## config.mk

```make
export PLATFORM = ihp-sg13g2
export DESIGN_NAME = pipe_hazard_ctrl_flat
export DESIGN_NICKNAME = d
export VERILOG_FILES = /design/src/rtl/pipe_hazard_ctrl_if.sv /design/src/rtl/pipe_hazard_ctrl.sv /design/src/flat_wrapper.sv
export SDC_FILE = /design/constraint.sdc
export NUM_CORES = 1
export LEC_CHECK = 0
export BUFFER_PORTS_ARGS = -buffer_cell sg13g2_buf_2
export CAP_MARGIN = 20
export CELL_PAD_IN_SITES_DETAIL_PLACEMENT = 2
export CELL_PAD_IN_SITES_GLOBAL_PLACEMENT = 2
export CORE_AREA = 20 20 184 187
export CTS_BUF_LIST = sg13g2_buf_8 sg13g2_buf_16
export DETAILED_ROUTE_END_ITERATION = 8
export DIE_AREA = 0 0 204 207
export GPL_TIMING_DRIVEN = 0
export PLACE_DENSITY = 0.93
export SLEW_MARGIN = 20
export SYNTH_ARGS = -nofsm -noshare
export SYNTH_HDL_FRONTEND = slang
export SYNTH_SLANG_ARGS = --single-unit
```

## constraint.sdc

```tcl
create_clock -name clk -period 2 [get_ports clk]
set_input_delay 0.3 -clock clk [delete_from_list [all_inputs] [get_ports clk]]
set_output_delay 0.3 -clock clk [all_outputs]
set_load 0.01 [all_outputs]
```

## src/rtl/pipe_hazard_ctrl_if.sv

```systemverilog
// ID/EX hazard-control bundle: ID and EX register indices in, pipeline enables,
// forwarding selects and performance counters out.
interface pipe_hazard_ctrl_if #(
  parameter int RA_W  = 5,
  parameter int DEPTH = 3,
  parameter int CNT_W = 32
);
  localparam int FWD_W = $clog2(DEPTH + 1);

  logic             id_valid;
  logic [RA_W-1:0]  id_rs1;
  logic [RA_W-1:0]  id_rs2;
  logic             id_use_rs1;
  logic             id_use_rs2;
  logic [RA_W-1:0]  id_rd;
  logic             id_regwrite;
  logic             id_memread;
  logic [RA_W-1:0]  ex_rs1;
  logic [RA_W-1:0]  ex_rs2;
  logic             redirect;
  logic             stall_ext;
  logic             pc_write;
  logic             ifid_write;
  logic             idex_bubble;
  logic             flush_ifid;
  logic [FWD_W-1:0] fwd_a;
  logic [FWD_W-1:0] fwd_b;
  logic [CNT_W-1:0] stall_cnt;
  logic [CNT_W-1:0] flush_cnt;

  modport master (
    output id_valid, id_rs1, id_rs2, id_use_rs1, id_use_rs2, id_rd,
           id_regwrite, id_memread, ex_rs1, ex_rs2, redirect, stall_ext,
    input  pc_write, ifid_write, idex_bubble, flush_ifid, fwd_a, fwd_b,
           stall_cnt, flush_cnt
  );

  modport slave (
    input  id_valid, id_rs1, id_rs2, id_use_rs1, id_use_rs2, id_rd,
           id_regwrite, id_memread, ex_rs1, ex_rs2, redirect, stall_ext,
    output pc_write, ifid_write, idex_bubble, flush_ifid, fwd_a, fwd_b,
           stall_cnt, flush_cnt
  );
endinterface

```

## src/rtl/pipe_hazard_ctrl.sv

```systemverilog
// In-order pipeline hazard unit: load-use stall, redirect flush, youngest-first
// forwarding select from a shift register of in-flight destination records.
module pipe_hazard_ctrl #(
  parameter int RA_W       = 5,
  parameter int DEPTH      = 3,
  parameter int LOAD_STAGE = 2,
  parameter int CNT_W      = 32
) (
  input  logic              clk,
  input  logic              rst,
  pipe_hazard_ctrl_if.slave hz
);
  localparam int FWD_W = $clog2(DEPTH + 1);

  typedef struct packed {
    logic            valid;
    logic [RA_W-1:0] rd;
    logic            regwrite;
    logic            memread;
  } slot_t;

  slot_t            slot_q [DEPTH+1];
  slot_t            slot_d [DEPTH+1];
  logic [CNT_W-1:0] stall_cnt_q, stall_cnt_d;
  logic [CNT_W-1:0] flush_cnt_q, flush_cnt_d;
  logic             luh;
  logic [FWD_W-1:0] fwd_a_sel, fwd_b_sel;
  logic             shift_en, stall_inc, flush_inc;
  slot_t            new_slot;

  function automatic logic slot_match(input slot_t s, input logic [RA_W-1:0] r);
    return s.valid && s.regwrite && (s.rd == r) && (r != '0);
  endfunction

  // Only loads sitting in slots before LOAD_STAGE-1 still lack their data.
  always_comb begin
    luh = 1'b0;
    for (int j = 0; j <= DEPTH; j++) begin
      if ((j < LOAD_STAGE - 1) && slot_q[j].memread &&
          ((hz.id_use_rs1 && slot_match(slot_q[j], hz.id_rs1)) ||
           (hz.id_use_rs2 && slot_match(slot_q[j], hz.id_rs2))))
        luh = 1'b1;
    end
    luh = luh & hz.id_valid;
  end

  // Walk from the oldest slot down so the youngest match overwrites.
  always_comb begin
    fwd_a_sel = '0;
    fwd_b_sel = '0;
    for (int k = DEPTH; k >= 1; k--) begin
      if (slot_match(slot_q[k], hz.ex_rs1)) fwd_a_sel = FWD_W'(k);
      if (slot_match(slot_q[k], hz.ex_rs2)) fwd_b_sel = FWD_W'(k);
    end
  end

  always_comb begin
    hz.pc_write    = 1'b1;
    hz.ifid_write  = 1'b1;
    hz.idex_bubble = 1'b0;
    hz.flush_ifid  = 1'b0;
    shift_en       = 1'b1;
    stall_inc      = 1'b0;
    flush_inc      = 1'b0;
    new_slot       = '{valid: hz.id_valid, rd: hz.id_rd,
                       regwrite: hz.id_regwrite, memread: hz.id_memread};
    if (hz.stall_ext) begin
      hz.pc_write   = 1'b0;
      hz.ifid_write = 1'b0;
      shift_en      = 1'b0;
    end else if (hz.redirect) begin
      hz.flush_ifid  = 1'b1;
      hz.idex_bubble = 1'b1;
      new_slot       = '0;
      flush_inc      = 1'b1;
    end else if (luh) begin
      hz.pc_write    = 1'b0;
      hz.ifid_write  = 1'b0;
      hz.idex_bubble = 1'b1;
      new_slot       = '0;
      stall_inc      = 1'b1;
    end
  end

  always_comb begin
    for (int k = 0; k <= DEPTH; k++) slot_d[k] = slot_q[k];
    if (shift_en) begin
      slot_d[0] = new_slot;
      for (int k = 1; k <= DEPTH; k++) slot_d[k] = slot_q[k-1];
    end
    stall_cnt_d = (stall_inc && (stall_cnt_q != '1)) ? stall_cnt_q + CNT_W'(1) : stall_cnt_q;
    flush_cnt_d = (flush_inc && (flush_cnt_q != '1)) ? flush_cnt_q + CNT_W'(1) : flush_cnt_q;
  end

  always_ff @(posedge clk) begin
    if (rst) begin
      for (int k = 0; k <= DEPTH; k++) slot_q[k] <= '0;
      stall_cnt_q <= '0;
      flush_cnt_q <= '0;
    end else begin
      for (int k = 0; k <= DEPTH; k++) slot_q[k] <= slot_d[k];
      stall_cnt_q <= stall_cnt_d;
      flush_cnt_q <= flush_cnt_d;
    end
  end

  assign hz.fwd_a     = fwd_a_sel;
  assign hz.fwd_b     = fwd_b_sel;
  assign hz.stall_cnt = stall_cnt_q;
  assign hz.flush_cnt = flush_cnt_q;
endmodule
```

## src/flat_wrapper.sv

```systemverilog
// flat-port wrapper written by rule: the top's interface ports become plain ports
module pipe_hazard_ctrl_flat 
#(
  parameter int RA_W       = 5,
  parameter int DEPTH      = 3,
  parameter int LOAD_STAGE = 2,
  parameter int CNT_W      = 32
)
  (clk, rst, hz_id_valid, hz_id_rs1, hz_id_rs2, hz_id_use_rs1, hz_id_use_rs2, hz_id_rd, hz_id_regwrite, hz_id_memread, hz_ex_rs1, hz_ex_rs2, hz_redirect, hz_stall_ext, hz_pc_write, hz_ifid_write, hz_idex_bubble, hz_flush_ifid, hz_fwd_a, hz_fwd_b, hz_stall_cnt, hz_flush_cnt);
  pipe_hazard_ctrl_if #(.RA_W(RA_W), .DEPTH(DEPTH), .CNT_W(CNT_W)) hz_i ();
  input  logic clk;
  input  logic rst;
  input wire logic [$bits(hz_i.id_valid)-1:0] hz_id_valid;
  input wire logic [$bits(hz_i.id_rs1)-1:0] hz_id_rs1;
  input wire logic [$bits(hz_i.id_rs2)-1:0] hz_id_rs2;
  input wire logic [$bits(hz_i.id_use_rs1)-1:0] hz_id_use_rs1;
  input wire logic [$bits(hz_i.id_use_rs2)-1:0] hz_id_use_rs2;
  input wire logic [$bits(hz_i.id_rd)-1:0] hz_id_rd;
  input wire logic [$bits(hz_i.id_regwrite)-1:0] hz_id_regwrite;
  input wire logic [$bits(hz_i.id_memread)-1:0] hz_id_memread;
  input wire logic [$bits(hz_i.ex_rs1)-1:0] hz_ex_rs1;
  input wire logic [$bits(hz_i.ex_rs2)-1:0] hz_ex_rs2;
  input wire logic [$bits(hz_i.redirect)-1:0] hz_redirect;
  input wire logic [$bits(hz_i.stall_ext)-1:0] hz_stall_ext;
  output wire logic [$bits(hz_i.pc_write)-1:0] hz_pc_write;
  output wire logic [$bits(hz_i.ifid_write)-1:0] hz_ifid_write;
  output wire logic [$bits(hz_i.idex_bubble)-1:0] hz_idex_bubble;
  output wire logic [$bits(hz_i.flush_ifid)-1:0] hz_flush_ifid;
  output wire logic [$bits(hz_i.fwd_a)-1:0] hz_fwd_a;
  output wire logic [$bits(hz_i.fwd_b)-1:0] hz_fwd_b;
  output wire logic [$bits(hz_i.stall_cnt)-1:0] hz_stall_cnt;
  output wire logic [$bits(hz_i.flush_cnt)-1:0] hz_flush_cnt;
  assign hz_i.id_valid = hz_id_valid;
  assign hz_i.id_rs1 = hz_id_rs1;
  assign hz_i.id_rs2 = hz_id_rs2;
  assign hz_i.id_use_rs1 = hz_id_use_rs1;
  assign hz_i.id_use_rs2 = hz_id_use_rs2;
  assign hz_i.id_rd = hz_id_rd;
  assign hz_i.id_regwrite = hz_id_regwrite;
  assign hz_i.id_memread = hz_id_memread;
  assign hz_i.ex_rs1 = hz_ex_rs1;
  assign hz_i.ex_rs2 = hz_ex_rs2;
  assign hz_i.redirect = hz_redirect;
  assign hz_i.stall_ext = hz_stall_ext;
  assign hz_pc_write = hz_i.pc_write;
  assign hz_ifid_write = hz_i.ifid_write;
  assign hz_idex_bubble = hz_i.idex_bubble;
  assign hz_flush_ifid = hz_i.flush_ifid;
  assign hz_fwd_a = hz_i.fwd_a;
  assign hz_fwd_b = hz_i.fwd_b;
  assign hz_stall_cnt = hz_i.stall_cnt;
  assign hz_flush_cnt = hz_i.flush_cnt;
  pipe_hazard_ctrl #(.RA_W(RA_W), .DEPTH(DEPTH), .LOAD_STAGE(LOAD_STAGE), .CNT_W(CNT_W)) u_core (.clk(clk), .rst(rst), .hz(hz_i));
endmodule
```

== Word level (Yosys, flattened, before mapping) ==
Memories as Yosys holds them, arrays and structs flattened.
Cells that the tools add are included.
Operators by class
  bitwise operators: 5
  equal/unequal tests: 10
  mux-type cells: 27
  $mul: 0
  div/mod/pow operators: 0
  shift operators: 0
  $lt $le $gt $ge: 0
  add/sub/neg operators: 2
  reduce and logical (&&, ||, !) cells: 30
Operators with widths (number)
  $add A32 B1 Y32 const B: 2
  $ne A32 B32 Y1 const B: 2
  $mux W8: 6
  $eq A5 B5 Y1: 8
  $mux W32: 1
  $logic_and A1 B1 Y1: 25
  $reduce_bool A5 Y1: 4
  $mux W1: 14
  $mux W2: 6
  $or A1 B1 Y1: 4
  $and A1 B1 Y1: 1
  $logic_or A1 B1 Y1: 1
Word-level totals
  input bits: 34
  bits in writable memories: 32
  output and inout port bits: 72
  latch bits: 0
  bits in read-only memories: 0
  bits in registers: 64
  memories: 1
  logic and storage cells: 77
Memory list
  u_core.slot_q: depth 4, bits a word 8, rd ports 4, clocked after memory_dff 0, write ports 4, line pipe_hazard_ctrl.sv:22  | slot_t slot_q [DEPTH+1];

== Depth between registers and ports, before layout ==
Gate-level depths: netlist of the first run.
  depth in word-level cells: 12
  depth in mapped cells: 8
  mapped depth without buffers: 7

== Worst setup path after synthesis of the first run ==
Ideal clock, no wire load.
  path kind: input to register
  start point: input port hz_id_valid
  end point: register u_core.stall_cnt_q[24], in the netlist u_core.hz.stall_cnt[24]
  required time: 1.878 ns
  arrival time: 1.436 ns
  setup time: 0.122 ns
  cell stages on the path: 7
  path slack: 0.442 ns
  path buffers: 1
  cells stage by stage: nand4_1 -> or4_1 -> nor4_1 -> nor2_1 -> buf_2 -> nor4_1 -> mux2_1
On the way
  longest elaborated chain between the ends: 5
RTL lines
  start: declaration: line flat_wrapper.sv:13  | input wire logic [$bits(hz_i.id_valid)-1:0] hz_id_valid;
  $and A1 B1 Y1: line pipe_hazard_ctrl.sv:44  | luh = luh & hz.id_valid;
  $mux W1: line pipe_hazard_ctrl.sv:76  | end else if (luh) begin
  $mux W1: line pipe_hazard_ctrl.sv:71  | end else if (hz.redirect) begin
  $mux W1: line pipe_hazard_ctrl.sv:67  | if (hz.stall_ext) begin
  $logic_and A1 B1 Y1: line pipe_hazard_ctrl.sv:91  | stall_cnt_d = (stall_inc && (stall_cnt_q != '1)) ? stall_cnt_q + CNT_W'(1) : stall_cnt_q;
  end signal: assignment: line pipe_hazard_ctrl.sv:102  | stall_cnt_q <= stall_cnt_d;
  end: declaration: line pipe_hazard_ctrl.sv:24  | logic [CNT_W-1:0] stall_cnt_q, stall_cnt_d;
No other way between the ends.
A chain may end at the register's enable or synchronous reset.

==> run metrics, run 1 <==
leakage component of the power 920 nW; run status finished with violations; cells taking the most area after synthesis sg13g2_dfrbpq_1, sg13g2_nor2_1, sg13g2_xnor2_1, sg13g2_mux2_1, sg13g2_nor4_1; post-synthesis sequential area ratio 0.466; net switching power of the design 0.708 mW; H-tree depth 4; register bit count reported by yosys 93; Worst setup SP type flip-flop; data required time at the worst endpoint 2.18 ns; Max Clock Freq 552 MHz; cell with the largest stage delay on the worst path sg13g2_nor4_1; share of power burned in combinational logic 0.040; IO buf count 104; HPWL after detailed placement 19,300 um; Chip Width 204 um; layout cell share with drive strength beyond 1 0.153; clock tree from TritonCTS done; pins over their fanout limit 1; Placeable Area 0.0266 mm^2; net switching fraction of the power 0.157; Initial Utilization 0.367; Sum Neg Setup Slack 0 ns; setup repair after global routing missed its margin no; most used flip-flop cell after synthesis sg13g2_dfrbpq_1; final critical path time including I/O delays and setup 1.81 ns; final-report setup violation count 0; highest metal layer with signal wires Metal4; detailed router's first-iteration violation count 217; gate count of the mapped netlist 618; leading area contributor after synthesis sg13g2_dfrbpq_1; global-route wire length before repair 37,900 um; number of warning messages in the yosys log 1; clk buf depth 2; Min-Delay Path Class in2reg; actual slew at the worst max-slew pin 0.505 ns; library cells used by synthesis 30; tap cells 0; Routability Congestion 0.530; Worst Hold Depth 2; critical path capture point type flip-flop; 1st-pass router iterations 4; final routed wirelength across all metal layers 24,700 um; largest net degree at the start of global routing 17; post-synthesis instance area 0.00977 mm^2; pwr dens 364 mW/mm^2; cell internal power dissipation 3.80 mW; post-layout net count 898; FILL cells 1,777; post-DR vias/cell 5.62; sequential cell fraction of total power 0.564; critical path arrival 1.99 ns; highest cell delay on the worst timing path 0.26 ns; normalized max-slew margin 0.799; later-pin clock latency in the skew report 0.30 ns; overall global routing resource usage 0.0784; number of cells on the worst reg-to-reg path 8; Syn Area/Cell 15.8 um^2; count of nets left with antenna violations after detail routing 0; clock transition time at the flip-flop clock pins of the worst setup and hold paths 0.03 ns; Top Ports 106; area used by multi-input combinational logic 0.00484 mm^2; post-placement worst setup slack -0.134 ns; worst-path fanout max 8; worst path cell trace xnor2_1 > nand4_1 > nor4_2 > nor2_2 > buf_2 > buf_1 > nor4_1 > mux2_1; Max IR drop VDD 4260 uV; Die Outline Area 0.0422 mm^2; Metal3 Routed Length 9930 um; overall via count from detail_route 4,860; number of global-route vias before repair 5,272; Area growth, synth to finish 26.9%; routed wire length per instance 28.5 um; PnR worst setup slack 0.188 ns; total power draw 4.51 mW; Maximum Capacitance Violations 0; number of buffers inserted during clock tree synthesis 17; antenna fix cells 0; worst setup path category reg2reg; number of antenna violations at the first check in global routing 0; number of buffers inserted for hold repair after clock tree synthesis 0; # DRC 0; Die Y 207 um; aggregate global routing overflow 0; Core Rows 43; Hold Vio Cnt, Final 0; clk sink count 93; Metal2 layer wirelength in the final routing 14,600 um; area taken by flip-flops and latches 0.00456 mm^2; Final period util 0.906; violated checks fanout limit; Metal4 wire len 125 um; fraction of synthesized cell area taken by the top area cell type 0.466; part of the total power dissipated in the clock network 0.396; number of max-slew violations in the final report 0; buffer cell driving the clock tree root sg13g2_buf_8; Worst Skew 0.00349 ns
==> cells by family (layout without fill, tap and decap cells) <==
logic type,count (synthesis),count (layout),synth area share
DFF,93,93,0.466
xor gates and xnor gates,64,64,0.0951
muxes,27,27,0.0501
AOI/OAI and AO/OA,49,49,0.0485
buffers and inverters,59,214,0.0401
and+or+nand+nor,325,325,0.299
other,1,93,0.000743
==> state kept, by name, summed over array words and instances, names as in the netlist <==
signal and cells:
u_core.hz.flush_cnt 32, u_core.hz.stall_cnt 32, u_core.slot_q 29
==> worst max-delay path: cells and delay by family, from the launching register on <==
family / cells / cell delay (ns)
xor+xnor: 1 / 0.13
simple gates: 4 / 0.81
flops: 1 / 0.25
buf+inv: 2 / 0.29
mux: 1 / 0.21
==> cells in the final DEF (no fill, tap or decap), drive strengths merged, types with 29 or more instances in the layout <==
master  instances
nor4           40
a21oi          33
nor2           80
buf           184
nor2b          29
xnor2          35
dfrbpq         93
nand2          47
inv            30
tiehi          93
xor2           29
==> power by group through the flow <==
stage | logic [mW] | clock network [mW] | registers, mW
after floorplan | 0.0979 | 0 | 2.56
after global placement | 0.158 | 0 | 2.57
after detailed placement | 0.173 | 0 | 2.57
after CTS | 0.175 | 1.83 | 2.54
after global routing | 0.200 | 1.88 | 2.54
final | 0.179 | 1.79 | 2.54
==> layout make-up <==
class,count,area share
Multi-Input combinational cell,465,0.390
Sequential cell,93,0.367
Timing Repair Buffer,135,0.0944
Clock buffer,17,0.0604
Tie cell,93,0.0544
Buffer,32,0.0198
Inverter,27,0.0119
Clock inverter,3,0.00132
==> per-stage QoR <==
step	util	instance area, um^2	std cells	hold WS, ns
detailed placement	0.435	11600	841	0.298
floorplan	-	10400	710	0.279
CTS	0.464	12300	861	0.168
global route	0.466	12400	865	0.163
finish	0.466	12400	865	0.189
global placement	0.428	11400	814	0.289
==> Yosys cell counts, drive strengths merged, types with 8 or more instances <==
master	n
inv	27
nor2	80
nor2b	29
nand2	47
xnor2	35
nand3	26
and2	14
nor4	40
o21ai	8
buf	32
mux2	27
nor3	20
a21o	8
nand2b	26
xor2	29
dfrbpq	93
a21oi	33
nand4	23
==> worst paths after layout <==
path	start	end	slack, ns
min	hz_id_memread	u_core.slot_q[0][0]	0.19
max reg2reg	u_core.slot_q[0][6]	u_core.hz.stall_cnt[21]	0.19
min reg2reg	u_core.slot_q[3][7]	u_core.slot_q[3][7]	0.31
max	u_core.slot_q[0][6]	u_core.hz.stall_cnt[21]	0.19
==> repair_timing <==
action / CTS / global route
endpoints found under the setup margin: 0 / 17
gates resized for setup: 0 / 3
setup buffers: 0 / 4
==> layer usage <==
layer,track usage,up-vias
Metal1,-,2577
Metal2,0.214,2259
Metal5,0,-
Metal4,0,0
Metal3,0.112,24
Note: power is estimated with default switching activity, not from simulation.
==> inputs of run 2 (changes only) <==
--- a/config.mk
+++ b/config.mk
@@ -5,14 +5,14 @@
 export SDC_FILE = /design/constraint.sdc
 export NUM_CORES = 1
 export LEC_CHECK = 0
-export BUFFER_PORTS_ARGS = -buffer_cell sg13g2_buf_2
 export CAP_MARGIN = 20
 export CELL_PAD_IN_SITES_DETAIL_PLACEMENT = 2
 export CELL_PAD_IN_SITES_GLOBAL_PLACEMENT = 2
-export CORE_AREA = 20 20 184 187
+export CORE_AREA = 20 20 240 134
 export CTS_BUF_LIST = sg13g2_buf_8 sg13g2_buf_16
 export DETAILED_ROUTE_END_ITERATION = 8
-export DIE_AREA = 0 0 204 207
+export DIE_AREA = 0 0 260 154
+export DONT_BUFFER_PORTS = 1
 export GPL_TIMING_DRIVEN = 0
 export PLACE_DENSITY = 0.93
 export SLEW_MARGIN = 20
==> run metrics, run 2 (synthesized netlist as in run 1, its figures left out) <==
routed wire length per instance 32.3 um (+13%); post-placement worst setup slack -0.0658 ns (+0.0679 ns); final routed wirelength across all metal layers 24,700 um (+0.24%); net switching fraction of the power 0.156 (-0.000609); Metal3 Routed Length 9630 um (-3.1%); worst path cell trace xnor2_1 > nand4_1 > nor4_2 > nor2_2 > buf_2 > buf_1 > nor4_1 > mux2_1; net switching power of the design 0.701 mW (-0.95%); overall via count from detail_route 4,646 (-4.4%); Area growth, synth to finish 17.8%; highest metal layer with signal wires Metal4; final-report setup violation count 0 (unchanged); cell internal power dissipation 3.78 mW (-0.49%); violated checks fanout limit; overall global routing resource usage 0.0804 (+0.00201); number of antenna violations at the first check in global routing 0 (unchanged); critical path capture point type flip-flop; HPWL after detailed placement 19,100 um (-0.95%); Die Y 154 um (-26%); Chip Width 260 um (+27%); most frequent cells in the layout sg13g2_dfrbpq_1, sg13g2_tiehi, sg13g2_nor2_1; total power draw 4.48 mW (-0.57%); aggregate global routing overflow 0 (unchanged); antenna fix cells 0 (unchanged); clock tree from TritonCTS done; global-route wire length before repair 37,200 um (-2.0%); part of the total power dissipated in the clock network 0.400 (+0.004); 1st-pass router iterations 4 (unchanged); run status finished with violations; Max Clock Freq 530 MHz (-3.9%); PnR worst setup slack 0.114 ns (-0.0741 ns); Metal2 layer wirelength in the final routing 14,600 um (about the same); sequential cell fraction of total power 0.567 (+0.003); actual slew at the worst max-slew pin 0.463 ns (-0.0416 ns); critical path arrival 2.06 ns (+0.07 ns); post-DR vias/cell 6.07 (+8.1%); FILL cells 1,565 (-12%); data required time at the worst endpoint 2.17 ns (about the same); clk sink count 93 (unchanged); layout cell share with drive strength beyond 1 0.0431 (-0.109); clk buf depth 2 (unchanged); register-to-register setup slack 0.11 ns (-0.07 ns); Max IR drop VDD 9150 uV (+110%); largest net degree at the start of global routing 17 (unchanged); Core Rows 29 (-33%); cell with the largest stage delay on the worst path sg13g2_nor4_1; highest cell delay on the worst timing path 0.26 ns (about the same); Worst Skew 0.00806 ns (+0.00457 ns); Routability Congestion 0.518 (-2.3%); IO buf count 0 (-100%); Worst setup SP type flip-flop; Placeable Area 0.0241 mm^2 (-9.4%); # DRC 0 (unchanged); Min-Delay Path Class in2reg; Top Ports 106 (unchanged); Final period util 0.943 (+0.0371); detailed router's first-iteration violation count 268 (+24%); share of power burned in combinational logic 0.032 (-0.008); number of global-route vias before repair 4,979 (-5.6%); number of buffers inserted during clock tree synthesis 17 (unchanged); pins over their fanout limit 1 (unchanged); Initial Utilization 0.405 (+0.0382); later-pin clock latency in the skew report 0.30 ns (about the same); normalized max-slew margin 0.815 (+0.0166); pwr dens 390 mW/mm^2 (+7.1%); number of max-slew violations in the final report 0 (unchanged); count of nets left with antenna violations after detail routing 0 (unchanged); worst setup path category reg2reg; Maximum Capacitance Violations 0 (unchanged); leakage component of the power 817 nW (-11%); Die Outline Area 0.0400 mm^2 (-5.2%); buffer cell driving the clock tree root sg13g2_buf_8; Hold Vio Cnt, Final 0 (unchanged); post-layout net count 798 (-11%); worst-path fanout max 8 (unchanged); final critical path time including I/O delays and setup 1.89 ns (+0.0741 ns); Metal4 wire len 485 um (+290%); clock transition time at the flip-flop clock pins of the worst setup and hold paths 0.03 ns (about the same); tap cells 0 (unchanged); H-tree depth 4 (unchanged)
run 2: metrics by stage:
stage          instances  utilization  cell area, um^2  hold WS (ns)  setup TNS [ns]
4_1_cts              759        0.474            11400         0.116               0
5_1_grt              765        0.478            11500        0.0910        -0.00520
3_3_place_gp         710        0.433            10400         0.291               0
2_1_floorplan        710            -            10400         0.279               0
3_5_place_dp         737        0.441            10600         0.293          -0.439
6_report             765        0.478            11500         0.129               0
run 2: final cells by class:
cell class | count | area, um^2 | share of cell area
repair buffers | 35 | 261 | 0.0227
inverters | 27 | 147 | 0.0128
clock buffers | 17 | 749 | 0.0651
tie cells | 93 | 675 | 0.0586
flip-flops and latches | 93 | 4560 | 0.396
multi-input cells | 465 | 4860 | 0.422
plain buffers | 32 | 245 | 0.0213
clock inverters | 3 | 16.3 | 0.00142
run 2: what timing repair did:
action | 4_1_cts | 5_1_grt
pin swaps | 1 | 2
hold buffers | 0 | 0
setup buffers | 2 | 6
gates resized for setup | 2 | 4
setup endpoints to repair | 4 | 14
run 2: metal layers:
layer   GRT usage  vias to the layer above
Metal4          0                        0
Metal5          0                        -
Metal3      0.114                       62
Metal1          -                     2377
Metal2      0.221                     2207
run 2: final timing paths:
check | endpoint | from | depth (start not counted)
worst min register to register | u_core.slot_q[3][1] | u_core.slot_q[3][1] | 2
worst max-delay path | u_core.hz.stall_cnt[28] | u_core.slot_q[0][4] | 8
worst min-delay path | u_core.slot_q[0][0] | hz_id_memread | 1
worst max register to register | u_core.hz.stall_cnt[28] | u_core.slot_q[0][4] | 8
run 2: critical path: cells and delay by family, from the launching register on:
| kind | cells | cell delay, ns |
|---|---|---|
| multiplexers | 1 | 0.21 |
| AND/OR/NAND/NOR | 4 | 0.87 |
| buffers and inverters | 2 | 0.31 |
| XOR/XNOR | 1 | 0.12 |
| flip-flops | 1 | 0.24 |
run 2: power groups by stage:
stage / clock network [mW] / logic, mW / registers (mW)
finish: 1.80 / 0.144 / 2.55
global placement: 0 / 0.121 / 2.57
floorplan: 0 / 0.0979 / 2.56
CTS: 1.82 / 0.139 / 2.54
global route: 1.89 / 0.161 / 2.55
detailed placement: 0 / 0.139 / 2.57
==> inputs of run 3 (changes only) <==
--- a/config.mk
+++ b/config.mk
@@ -14,7 +14,7 @@
 export DIE_AREA = 0 0 260 154
 export DONT_BUFFER_PORTS = 1
 export GPL_TIMING_DRIVEN = 0
-export PLACE_DENSITY = 0.93
+export PLACE_DENSITY_LB_ADDON = 0.2
 export SLEW_MARGIN = 20
 export SYNTH_ARGS = -nofsm -noshare
 export SYNTH_HDL_FRONTEND = slang
==> run metrics, run 3 (synthesized netlist as in run 1, its figures left out) <==
FILL cells 1,558 (-0.45%); tap cells 0 (unchanged); Chip Width 260 um (unchanged); routed wire length per instance 30.7 um (-5.2%); setup repair after global routing missed its margin no; global-route wire length before repair 35,800 um (-3.6%); area taken by flip-flops and latches 0.00456 mm^2 (about the same); post-DR vias/cell 5.86 (-3.4%); actual slew at the worst max-slew pin 0.482 ns (+0.0188 ns); final-report setup violation count 0 (unchanged); normalized max-slew margin 0.808 (-0.00750); most frequent cells in the layout sg13g2_tiehi, sg13g2_dfrbpq_1, sg13g2_nor2_1; Routability Congestion 0.531 (+2.5%); Worst setup SP type flip-flop; Hold Vio Cnt, Final 0 (unchanged); count of nets left with antenna violations after detail routing 0 (unchanged); post-layout net count 795 (-0.38%); buffer cell driving the clock tree root sg13g2_buf_8; critical path capture point type flip-flop; Max IR drop VDD 5710 uV (-38%); clk sink count 93 (unchanged); layout cell share with drive strength beyond 1 0.0420 (-0.00114); area used by multi-input combinational logic 0.00485 mm^2 (-0.22%); number of max-slew violations in the final report 0 (unchanged); Die Outline Area 0.0400 mm^2 (unchanged); violated checks fanout limit; number of buffers inserted during clock tree synthesis 17 (unchanged); Placeable Area 0.0241 mm^2 (unchanged); Post-Layout Cell Count 762 (-0.39%); HPWL after detailed placement 18,600 um (-2.7%); 1st-pass router iterations 4 (unchanged); Metal2 layer wirelength in the final routing 14,300 um (-2.2%); final critical path time including I/O delays and setup 1.83 ns (-0.0574 ns); largest net degree at the start of global routing 17 (unchanged); Core Rows 29 (unchanged); leakage component of the power 818 nW (+0.20%); final routed wirelength across all metal layers 23,400 um (-5.6%); Top Ports 106 (unchanged); overall global routing resource usage 0.0777 (-0.00268); H-tree depth 4 (unchanged); detailed router's first-iteration violation count 176 (-34%); Max Clock Freq 547 MHz (+3.1%); IO buf count 0 (unchanged); data required time at the worst endpoint 2.18 ns (about the same); number of buffers inserted for hold repair after clock tree synthesis 0 (unchanged); Metal4 wire len 324 um (-33%); Initial Utilization 0.405 (unchanged); clock transition time at the flip-flop clock pins of the worst setup and hold paths 0.03 ns (about the same); pins over their fanout limit 1 (unchanged); Die Y 154 um (unchanged); later-pin clock latency in the skew report 0.30 ns (about the same); most frequent standard cell in the layout excluding fill and tap cells sg13g2_tiehi; critical path arrival 2.01 ns (-0.05 ns); highest metal layer with signal wires Metal4; Area growth, synth to finish 17.5%; # DRC 0 (unchanged); run status finished with violations; Metal3 Routed Length 8730 um (-9.3%); placed instance count 737 (unchanged); pwr dens 391 mW/mm^2 (+0.31%); Worst Skew 0.00453 ns (-0.00352 ns); worst-path fanout max 8 (unchanged); clock tree from TritonCTS done; number of global-route vias before repair 4,813 (-3.3%); number of antenna violations at the first check in global routing 0 (unchanged); aggregate global routing overflow 0 (unchanged); clk buf depth 2 (unchanged); overall via count from detail_route 4,469 (-3.8%); Maximum Capacitance Violations 0 (unchanged); worst setup path category reg2reg; Sum Neg Setup Slack 0 ns (unchanged); Min-Delay Path Class in2reg; Final period util 0.914 (-0.0287); antenna fix cells 0 (unchanged)
==> run 3: changes by cell type in the layout (fill, tap and decap cells not counted) <==
cell             before  now
sg13g2_buf_2          7    5
sg13g2_nor4_1        36   37
sg13g2_buf_4          1    2
sg13g2_dfrbpq_2       0    1
sg13g2_nor4_2         4    3
sg13g2_buf_1         59   57
sg13g2_dfrbpq_1      93   92
==> run 3: routing by layer <==
metal,vias up,global-route usage
Metal1,2378,-
Metal2,2031,0.217
Metal3,60,0.106
Metal4,0,0.00143
Metal5,-,0
==> run 3: path summary, 6_finish.rpt <==
kind | start | endpoint | slack [ns] | cells past startpoint
worst min register to register | u_core.slot_q[3][1] | u_core.slot_q[3][1] | 0.31 | 2
worst max-delay path | u_core.slot_q[0][5] | u_core.hz.stall_cnt[19] | 0.17 | 8
worst min-delay path | hz_id_rd[2] | u_core.slot_q[0][4] | 0.13 | 1
worst max register to register | u_core.slot_q[0][5] | u_core.hz.stall_cnt[19] | 0.17 | 8
==> run 3: metrics by stage <==
| step | worst slack (ns) | instance area, um^2 | util | total power, mW | hold slack (ns) |
|---|---|---|---|---|---|
| after global routing | 0.00480 | 11500 | 0.476 | 4.61 | 0.110 |
| after global placement | 0.108 | 10400 | 0.433 | 2.69 | 0.291 |
| after floorplan | 0.442 | 10400 | - | 2.66 | 0.279 |
| final | 0.172 | 11500 | 0.476 | 4.49 | 0.127 |
| after detailed placement | -0.0255 | 10600 | 0.441 | 2.71 | 0.303 |
| after CTS | 0.0691 | 11400 | 0.473 | 4.53 | 0.114 |
==> run 3: final cells by class <==
class / instances / share of cell area
Inverter: 27 / 0.0128
Clock buffer: 17 / 0.0653
Tie cell: 93 / 0.0588
Buffer: 32 / 0.0213
Sequential cell: 93 / 0.397
Multi-Input combinational cell: 465 / 0.422
Timing Repair Buffer: 32 / 0.0212
Clock inverter: 3 / 0.00142
==> run 3: critical path, cell delays in order, from the launching register on <==
cell and delay, ns:
sg13g2_dfrbpq_1 0.25, sg13g2_xnor2_1 0.13, sg13g2_nand4_1 0.17, sg13g2_nor4_1 0.29, sg13g2_nor2_2 0.16, sg13g2_buf_2 0.12, sg13g2_buf_1 0.16, sg13g2_nor4_1 0.24
sg13g2_mux2_1 0.21
==> run 3: what timing repair did <==
item / in CTS / in global routing
pin swaps: 0 / 2
gates resized for setup: 1 / 5
endpoints found under the setup margin: 1 / 11
setup buffers: 0 / 5
==> run 3: report_power, final <==
group | switching, mW | total, mW | internal, mW
Clock | 0.602 | 1.80 | 1.20
Sequential | 0.0117 | 2.55 | 2.53
Combinational | 0.0901 | 0.139 | 0.0491
Total | 0.704 | 4.49 | 3.78
